===== src/rtl/ahb_slave_if.sv =====
// AHB-Lite slave front end of the AHB-to-APB bridge.
// Qualifies and decodes AHB transfers, hands them to the APB controller
// as a level request, stalls the master until done, and produces the
// two-cycle ERROR response for unmapped or misaligned transfers.
module ahb_slave_if #(
    parameter logic [31:0] BASE0    = 32'h8000_0000,
    parameter logic [31:0] BASE1    = 32'h8400_0000,
    parameter logic [31:0] BASE2    = 32'h8800_0000,
    parameter int unsigned WIN_BITS = 26
) (
    input  logic        Hclk,
    input  logic        Hreset,
    input  logic [1:0]  Htrans,
    input  logic [31:0] Haddr,
    input  logic        Hwrite,
    input  logic [2:0]  Hsize,
    input  logic [31:0] Hwdata,
    input  logic        Hreadyin,
    output logic        Hreadyout,
    output logic [1:0]  Hresp,
    output logic [31:0] Hrdata,
    output logic        req,
    output logic [31:0] req_addr,
    output logic [31:0] req_wdata,
    output logic        req_write,
    output logic [2:0]  req_sel,
    input  logic        done,
    input  logic [31:0] Prdata
);

    typedef enum logic [2:0] {StIdle, StData, StWait, StErr1, StErr2} state_e;

    state_e      state_q, state_d;
    logic [2:0]  sel_dec;
    logic        size_bad;
    logic        xfer_bad;
    logic        accept;
    logic        req_q;
    logic [31:0] addr_q, wdata_q, rdata_q;
    logic        write_q;
    logic [2:0]  sel_q;

    // Htrans[0] only separates IDLE/BUSY and NONSEQ/SEQ, which are treated alike
    logic unused_trans;
    assign unused_trans = Htrans[0];

    // Window decode: one select per peripheral, compared on the bits above the window
    always_comb begin
        sel_dec = 3'b000;
        if (Haddr[31:WIN_BITS] == BASE0[31:WIN_BITS]) sel_dec[0] = 1'b1;
        if (Haddr[31:WIN_BITS] == BASE1[31:WIN_BITS]) sel_dec[1] = 1'b1;
        if (Haddr[31:WIN_BITS] == BASE2[31:WIN_BITS]) sel_dec[2] = 1'b1;
    end

    // Size / alignment check
    always_comb begin
        size_bad = 1'b0;
        case (Hsize)
            3'b000:  size_bad = 1'b0;
            3'b001:  size_bad = Haddr[0];
            3'b010:  size_bad = |Haddr[1:0];
            default: size_bad = 1'b1;
        endcase
    end

    assign xfer_bad = size_bad | (sel_dec == 3'b000);
    assign accept   = Hreadyin & Hreadyout & Htrans[1] & (state_q == StIdle);

    // Next-state logic and state-decoded bus outputs
    always_comb begin
        state_d   = state_q;
        Hreadyout = 1'b1;
        Hresp     = 2'b00;
        unique case (state_q)
            StIdle: begin
                if (accept) state_d = xfer_bad ? StErr1 : StData;
            end
            StData: begin
                Hreadyout = 1'b0;
                state_d   = StWait;
            end
            StWait: begin
                Hreadyout = 1'b0;
                if (done) state_d = StIdle;
            end
            StErr1: begin
                Hreadyout = 1'b0;
                Hresp     = 2'b01;
                state_d   = StErr2;
            end
            StErr2: begin
                Hresp   = 2'b01;
                state_d = StIdle;
            end
            default: state_d = StIdle;
        endcase
    end

    // State register
    always_ff @(posedge Hclk) begin
        if (Hreset) state_q <= StIdle;
        else        state_q <= state_d;
    end

    // Request datapath: latch on accept, capture write data in DATA, return read data on done
    always_ff @(posedge Hclk) begin
        if (Hreset) begin
            req_q   <= 1'b0;
            addr_q  <= '0;
            wdata_q <= '0;
            write_q <= 1'b0;
            sel_q   <= 3'b000;
            rdata_q <= '0;
        end else begin
            if (accept && !xfer_bad) begin
                addr_q  <= Haddr;
                write_q <= Hwrite;
                sel_q   <= sel_dec;
            end
            if (state_q == StData) begin
                wdata_q <= Hwdata;
                req_q   <= 1'b1;
            end
            // done only counts once the request is actually up
            if (state_q == StWait && done) begin
                req_q <= 1'b0;
                if (!write_q) rdata_q <= Prdata;
            end
        end
    end

    assign req       = req_q;
    assign req_addr  = addr_q;
    assign req_wdata = wdata_q;
    assign req_write = write_q;
    assign req_sel   = sel_q;
    assign Hrdata    = rdata_q;

endmodule


===== config.mk =====
export PLATFORM = asap7
export DESIGN_NAME = ahb_slave_if
export DESIGN_NICKNAME = d
export VERILOG_FILES = /design/src/rtl/ahb_slave_if.sv
export SDC_FILE = /design/constraint.sdc
export NUM_CORES = 1
export LEC_CHECK = 0
export BUFFER_PORTS_ARGS = -buffer_cell BUFx2_ASAP7_75t_R
export CORE_MARGIN = 1
export CORE_UTILIZATION = 28
export CORNER = WC
export CTS_CLUSTER_DIAMETER = 20
export CTS_CLUSTER_SIZE = 20
export DETAILED_ROUTE_END_ITERATION = 10
export SYNTH_ARGS = -nofsm -noshare
export SYNTH_HDL_FRONTEND = slang
export SYNTH_SLANG_ARGS = --single-unit
export TNS_END_PERCENT = 50

===== constraint.sdc =====
# times in ps, capacitances in fF
create_clock -name Hclk -period 1080 [get_ports Hclk]
set_clock_uncertainty 20 [all_clocks]
set_input_delay 108 -clock Hclk [delete_from_list [all_inputs] [get_ports Hclk]]
set_output_delay 108 -clock Hclk [all_outputs]
set_load 1 [all_outputs]

==> results of run 1 <==
cell usage in the layout, fill, tap and decap left out, drive strengths merged:
master / instances
AND3: 2
AND4: 1
AO21: 2
AO221: 1
BUF: 221
DFFHQN: 104
INV: 113
NAND2: 72
NOR2: 2
NOR3: 4
OA21: 4
OA211: 92
OA31: 1
OAI21: 4
OR2: 5
OR3: 3
OR4: 32
OR5: 2
TIELO: 1
per-layer routing:
metal  wire (um)  GRT usage  vias up  part of all wire
M2           629      0.127     2457              0.41
M1             -          -     1934                 -
M6             0          0        0                 0
M3           608     0.0929      331              0.39
M4           196     0.0346      112              0.13
M5           114     0.0311        0             0.074
M7             0          0        -                 0
kinds of logic after synthesis:
kind of cell | share of synthesized area
buf+inv | 0.232
simple gates | 0.166
compound gates | 0.172
flops | 0.429
other cells | 0.000619
per-stage QoR:
stage | worst slack (ps) | util | instances
floorplan | 619 | - | 570
global placement | 466 | 0.314 | 766
detailed placement | 471 | 0.314 | 766
CTS | 510 | 0.322 | 782
global route | 479 | 0.322 | 782
finish | 496 | 0.322 | 782
worst max-delay path, stage by stage, from the launching register on:
cell                  delay (ps)
DFFHQNx1_ASAP7_75t_R         122
AND4x1_ASAP7_75t_R            51
NAND2x1_ASAP7_75t_R           19
BUFx2_ASAP7_75t_R            108
NOR3x2_ASAP7_75t_R           146
OA211x2_ASAP7_75t_R           91
worst paths after layout:
check | depth (start not counted) | slack [ps] | to | from
worst min register to register | 1 | 59 | req_addr[28] | req_addr[28]
worst min-delay path | 2 | 30 | req_wdata[13] | Hwdata[13]
worst max-delay path | 5 | 496 | req_addr[25] | state_q[1]
worst max register to register | 5 | 496 | req_addr[25] | state_q[1]
cell type report:
cell class	count	area (um2)	share of cell area
flip-flops and latches	104	30.3	0.380
multi-input cells	227	23.9	0.300
repair buffers	211	15.4	0.193
inverters	107	4.71	0.0591
well taps	116	3.38	0.0424
clock buffers	10	1.36	0.0170
clock inverters	6	0.598	0.00750
tie cells	1	0.0437	0.000549
report_power, final:
part           internal, W  switching [W]
logic            0.0000124      0.0000103
registers        0.0000938     0.00000221
clock network    0.0000220      0.0000329
state kept, by name, summed over array words and instances (netlist names):
register   flops
req_addr      32
req_sel        3
req_wdata     32
req_write      1
state_q        3
Hrdata        32
req            1
synthesized netlist by cell type, types with 2 or more instances:
master,count
INVx1_ASAP7_75t_R,107
BUFx6f_ASAP7_75t_R,29
OR2x2_ASAP7_75t_R,5
OR3x1_ASAP7_75t_R,3
AO21x1_ASAP7_75t_R,2
DFFHQNx1_ASAP7_75t_R,104
NOR2x1_ASAP7_75t_R,2
OA211x2_ASAP7_75t_R,92
BUFx2_ASAP7_75t_R,99
BUFx3_ASAP7_75t_R,3
OA21x2_ASAP7_75t_R,4
AND3x1_ASAP7_75t_R,2
NOR3x1_ASAP7_75t_R,3
NAND2x1_ASAP7_75t_R,72
OR4x1_ASAP7_75t_R,31
OAI21x1_ASAP7_75t_R,4
==> run summary, run 1 <==
The final route contains 4834 vias. The via-per-instance ratio came out at 6.18. The net count after synthesis is 676.

The iteration-0 DRC count of the detailed router is 143. The tree is rooted in a BUFx4_ASAP7_75t_R. The number of buffers inserted by post-CTS setup repair came out at 0. In this run the core area contains 58 standard-cell rows.

The final hold violation count came to 0. For this run, the number of Yosys warnings is 1. The cell area after synthesis is 70.7 um2.

The detailed-route wire length per cell came out at 1.98 um. The setup-violating endpoint count in the final report is 0. The latest clock arrival within the worst-skew pair is 99 ps. The static leakage came out at 1080 nW. The maximum root-to-sink buffer count is 2. The average size of a mapped cell came out at 0.124 um2.

Data on the critical path is required at its endpoint by 1160 ps. The die width came out at 17.9 um. The number of gates resized after cts came out at 0. TritonCTS built the clock tree. The layout overhead on the synthesized area came out at 12.8%. The most used flip-flop cell after synthesis is DFFHQNx1_ASAP7_75t_R. The count of buffers added on input and output ports is 207. The vertical extent of the die came out at 17.9 um. The maximum net fanout on the critical path is 36. The worst hold margin is 30.4 ps. The number of slew-limit violations in the final report came out at 0. The global placer's final weighted congestion is 0.526. The clock sink count came out at 104.

The critical path arrival came out at 664 ps. STA classifies the critical path startpoint as a flip-flop. After clock tree synthesis, the clock-pin slew on the worst setup and hold paths is 49 ps.

After synthesis, the netlist uses 24 different library cells. The wire length of the first global-routing pass is 2310 um. The flow ran to the end, and the final reports show no timing, DRC or antenna violations. The number of design rule violations left after detail routing is 0. The category of the critical setup timing path is reg2reg. The classification of the worst-slack hold path is in2reg. The filler cell count is 1217.

For this run, the total global-route usage over all layers was measured as 0.0570. Summed over all layers, the global routing overflow is 0. The part of the cycle the worst path needs is 0.541.

The number of nets in the layout came out at 767. The number of hold buffers added after CTS was 0. The measured slew at the worst slew-check pin is around 240 ps. The maximum level of the CTS H-tree came out at 3.

The floorplan step defined a die boundary enclosing 320 um2. The area of placed instances came out at ~78 um2. The count of maximum capacitance violations is 0. The antenna diode count is 0. Static timing analysis puts the maximum clock frequency at 1710 MHz.

The post-route standard cell area excluding fillers is about 80 um2. The total CTS buffers came out at 9. The critical path endpoint category is a flip-flop. In this run the standard cell core region covers between 200 and 250 um2. Setup repair after global routing left no endpoint under its margin. Counting every instance in the synthesized netlist gives 570. The relative max-transition margin is 0.248. For this configuration, the core starts out at a cell density of 0.285. The power per cell area came out at 2190 nW/um2.

The flop and latch count out of synthesis came out at 104. The total wirelength of the detailed-routed design came out at 1550 um. The share of synthesized flip-flops with an asynchronous set or reset came out at 0. In the final layout, the share of cells above drive strength 1 is 0.502. The total design power is 0.000175 W. The peak supply drop is 0.000740 V. Ranked by total cell area, the synthesized netlist is headed by DFFHQNx1_ASAP7_75t_R, OA211x2_ASAP7_75t_R, BUFx2_ASAP7_75t_R, NAND2x1_ASAP7_75t_R, INVx1_ASAP7_75t_R. The pin count of the biggest net entering global routing came out at 56. Of the post-synthesis cell area, the dominant cell type holds 0.429.

The wire-length estimate of the detail-placed layout is 1090 um. During I/O placement, the number of pins put on the boundary was 210. The number of global-route vias before repair came out at 4515.

The detail route stage leaves a number of antenna-violating nets equal to 0. The number of optimization iterations in the first detailed-route pass came out at 4. The synthesized design spends more area on one cell type than any other, namely DFFHQNx1_ASAP7_75t_R. The sequential cell area fraction in the yosys report came out at 0.429. The final sum of negative setup slack came out at 0 ps. The clock period minus final worst setup slack came out at roughly 600 ps.
Note: power is estimated with default switching activity, not from simulation.
==> run 2: changes to the inputs <==
clock period = 530 ps   (was 1080 ps; I/O delays follow)
==> run 2 against run 1 <==
Against the previous run: sequential share of layout area fell by 5.2 points; combinational power rose to 2.7 times the previous value; setup slack got worse by 420 ps; routed wire length rose by 8.1%; final cell count rose by 22%; utilization rose by 5.0 points; sequential cell count did not move; die area did not move; first-iteration DRC count fell by 29%; non-clock buffer count rose by 169; critical endpoint is now req_addr[26].
==> run summary, run 2 (same netlist as run 1, synthesis figures left out) <==
The run finished with clean final reports. The worst setup path is captured at a flip-flop. The via-per-instance ratio came out at 5.85 (-5.3%). The final hold violation count came out at 0 (unchanged).

The clock-pin slew on the worst setup and hold paths is 50 ps (about the same). The die width is 17.9 um (unchanged). The antenna diode count was 0 (unchanged). The timing-limited maximum frequency is 2200 MHz (+28%). The total wirelength of the detailed-routed design came out at 1670 um (+8.1%). STA classifies the critical path startpoint as a flip-flop. The top cell types in the final layout, fill and taps aside, are BUFx2_ASAP7_75t_R, INVx1_ASAP7_75t_R, DFFHQNx1_ASAP7_75t_R.

The overall global routing resource usage came to 0.0615 (+0.00450). The core outline area is 248 um2 (unchanged). The measured slew at the worst slew-check pin is 171 ps (-69.6 ps). The global placer's final weighted congestion came out at 0.526 (about the same). The number of global-route vias before repair came to 5308 (+18%). The static leakage is 1260 nW (+16%). The initial core utilization is 0.285 (unchanged).

The peak supply drop came out at 0.00142 V (+92%). The root buffer cell chosen for the clock tree is BUFx4_ASAP7_75t_R. The number of ports placed on the die boundary came to 210 (unchanged). The critical path in this run is classified as reg2reg. The iteration-0 DRC count of the detailed router came out at 101 (-29%). Setup repair after global routing left no endpoint under its margin. The routed length on M2 is 678 um (+7.8%). The M3 wirelength from detailed routing is 703 um (+16%). The via count came out at 5565 (+15%). The latest clock arrival within the worst-skew pair is 101 ps (+2 ps). The required time reported for the critical path endpoint came out at 608 ps (-551 ps). The number of buffers inserted by post-CTS setup repair is 0 (unchanged). The setup-violating endpoint count in the final report came out at 0 (unchanged). The post-route standard cell area excluding fillers is 92.2 um2 (+16%). The part of the cycle the worst path needs came out at 0.859 (+0.317). The wire length of the first global-routing pass came out at 2550 um (+10%). The filler cell count is 1167 (-4.1%). The layout overhead on the synthesized area came out at 30.5%. The pin count of the biggest net entering global routing came to 65 (+16%). The fraction of layout instances using a drive strength above 1 came out at 0.602 (+0.101). The final sum of negative setup slack came to 0 ps (unchanged). The total CTS buffers was 9 (unchanged). The TritonCTS clock tree is done. The clock period minus final worst setup slack came out at 455 ps (-129 ps).

The maximum root-to-sink buffer count is 2 (unchanged). The floorplan row count is 58 (unchanged). The remaining number of nets flagged by the antenna check after routing came out at 0 (unchanged). The sum of overflow across all layers after global routing came out at 0 (unchanged).

In this run the worst hold path is classified as in2reg. The number of slew-limit violations in the final report came out at 0 (unchanged). The critical path arrival was 533 ps (-131 ps). The number of gates resized after cts came to 0 (unchanged).

The placed wire-length estimate came out at 1110 um (+1.5%). The number of nets in the layout came out at 936 (+22%). The overall die area is 320 um2 (unchanged). The power per cell area is 3950 nW/um2 (+80%). The detailed-route wire length per cell is 1.76 um (-11%). The number of design rule violations left after detail routing is 0 (unchanged). The vertical extent of the die is 17.9 um (unchanged). The count of maximum capacitance violations is 0 (unchanged). The number of optimization iterations in the first detailed-route pass is 3 (-1). The library cell used most frequently in the layout, excluding fill and tap cells, is BUFx2_ASAP7_75t_R.

The maximum net fanout on the critical path is 30 (-17%). The clock sink count came out at 104 (unchanged). The area of placed instances is 78.6 um2 (+1.1%).

The count of input and output buffers came out at 207 (unchanged). The maximum level of the CTS H-tree is 3 (unchanged). The relative max-transition margin came out at 0.465 (+0.217). The sum of M4 wire segment lengths after detailed routing came out at 192 um (-2.0%).
## run 2: worst paths after layout
check,from,to,slack (ps),cells past startpoint
worst max-delay path,state_q[1],req_addr[26],75,5
worst min-delay path,Haddr[0],req_addr[0],8,3
worst max register to register,state_q[1],req_addr[26],75,5
worst min register to register,req_addr[30],req_addr[30],59,1
## run 2: layout make-up
class	count	area (um2)	share of cell area
sequential	104	30.3	0.329
clock buffer	10	1.12	0.0122
multi-input combinational	227	23.9	0.259
tap	116	3.38	0.0367
timing repair buffer	380	28.1	0.305
tie	1	0.0437	0.000474
inverter	107	4.71	0.0511
clock inverter	6	0.627	0.00680
## run 2: through the flow
step | power, W | std cells | utilization | hold WS, ps | setup slack, ps
after global placement | 0.000252 | 772 | 0.317 | 59.3 | 80.9
after global routing | 0.000377 | 951 | 0.372 | 0.891 | 56.0
after CTS | 0.000366 | 933 | 0.367 | 0.0136 | 74.3
after floorplan | 0.000238 | 570 | - | 57.0 | 81.1
after detailed placement | 0.000252 | 772 | 0.317 | 59.9 | 81.4
final | 0.000364 | 951 | 0.372 | 8.44 | 75.0
## run 2: timing repair
| item | 4_1_cts | 5_1_grt |
|---|---|---|
| setup endpoints to repair | 0 | 0 |
| endpoints found under the hold margin | 98 | 19 |
| hold buffers | 145 | 18 |
## run 2: layer usage
layer	up-vias	share of wire	global-route usage
M1	2272	-	-
M2	2818	0.41	0.143
M3	364	0.42	0.106
M4	111	0.11	0.0324
M5	0	0.058	0.0243
M6	0	0	0
M7	-	0	0
## run 2: critical path: stages (launching register included)
cell and delay [ps]:
DFFHQNx1_ASAP7_75t_R 122, AND4x1_ASAP7_75t_R 74, NAND2x1_ASAP7_75t_R 36, BUFx3_ASAP7_75t_R 73, OR4x1_ASAP7_75t_R 70, OA211x2_ASAP7_75t_R 55
## run 2: where the power goes
group / switching [W] / internal, W
logic: 0.0000257 / 0.0000376
clock network: 0.0000674 / 0.0000366
registers: 0.00000452 / 0.000191
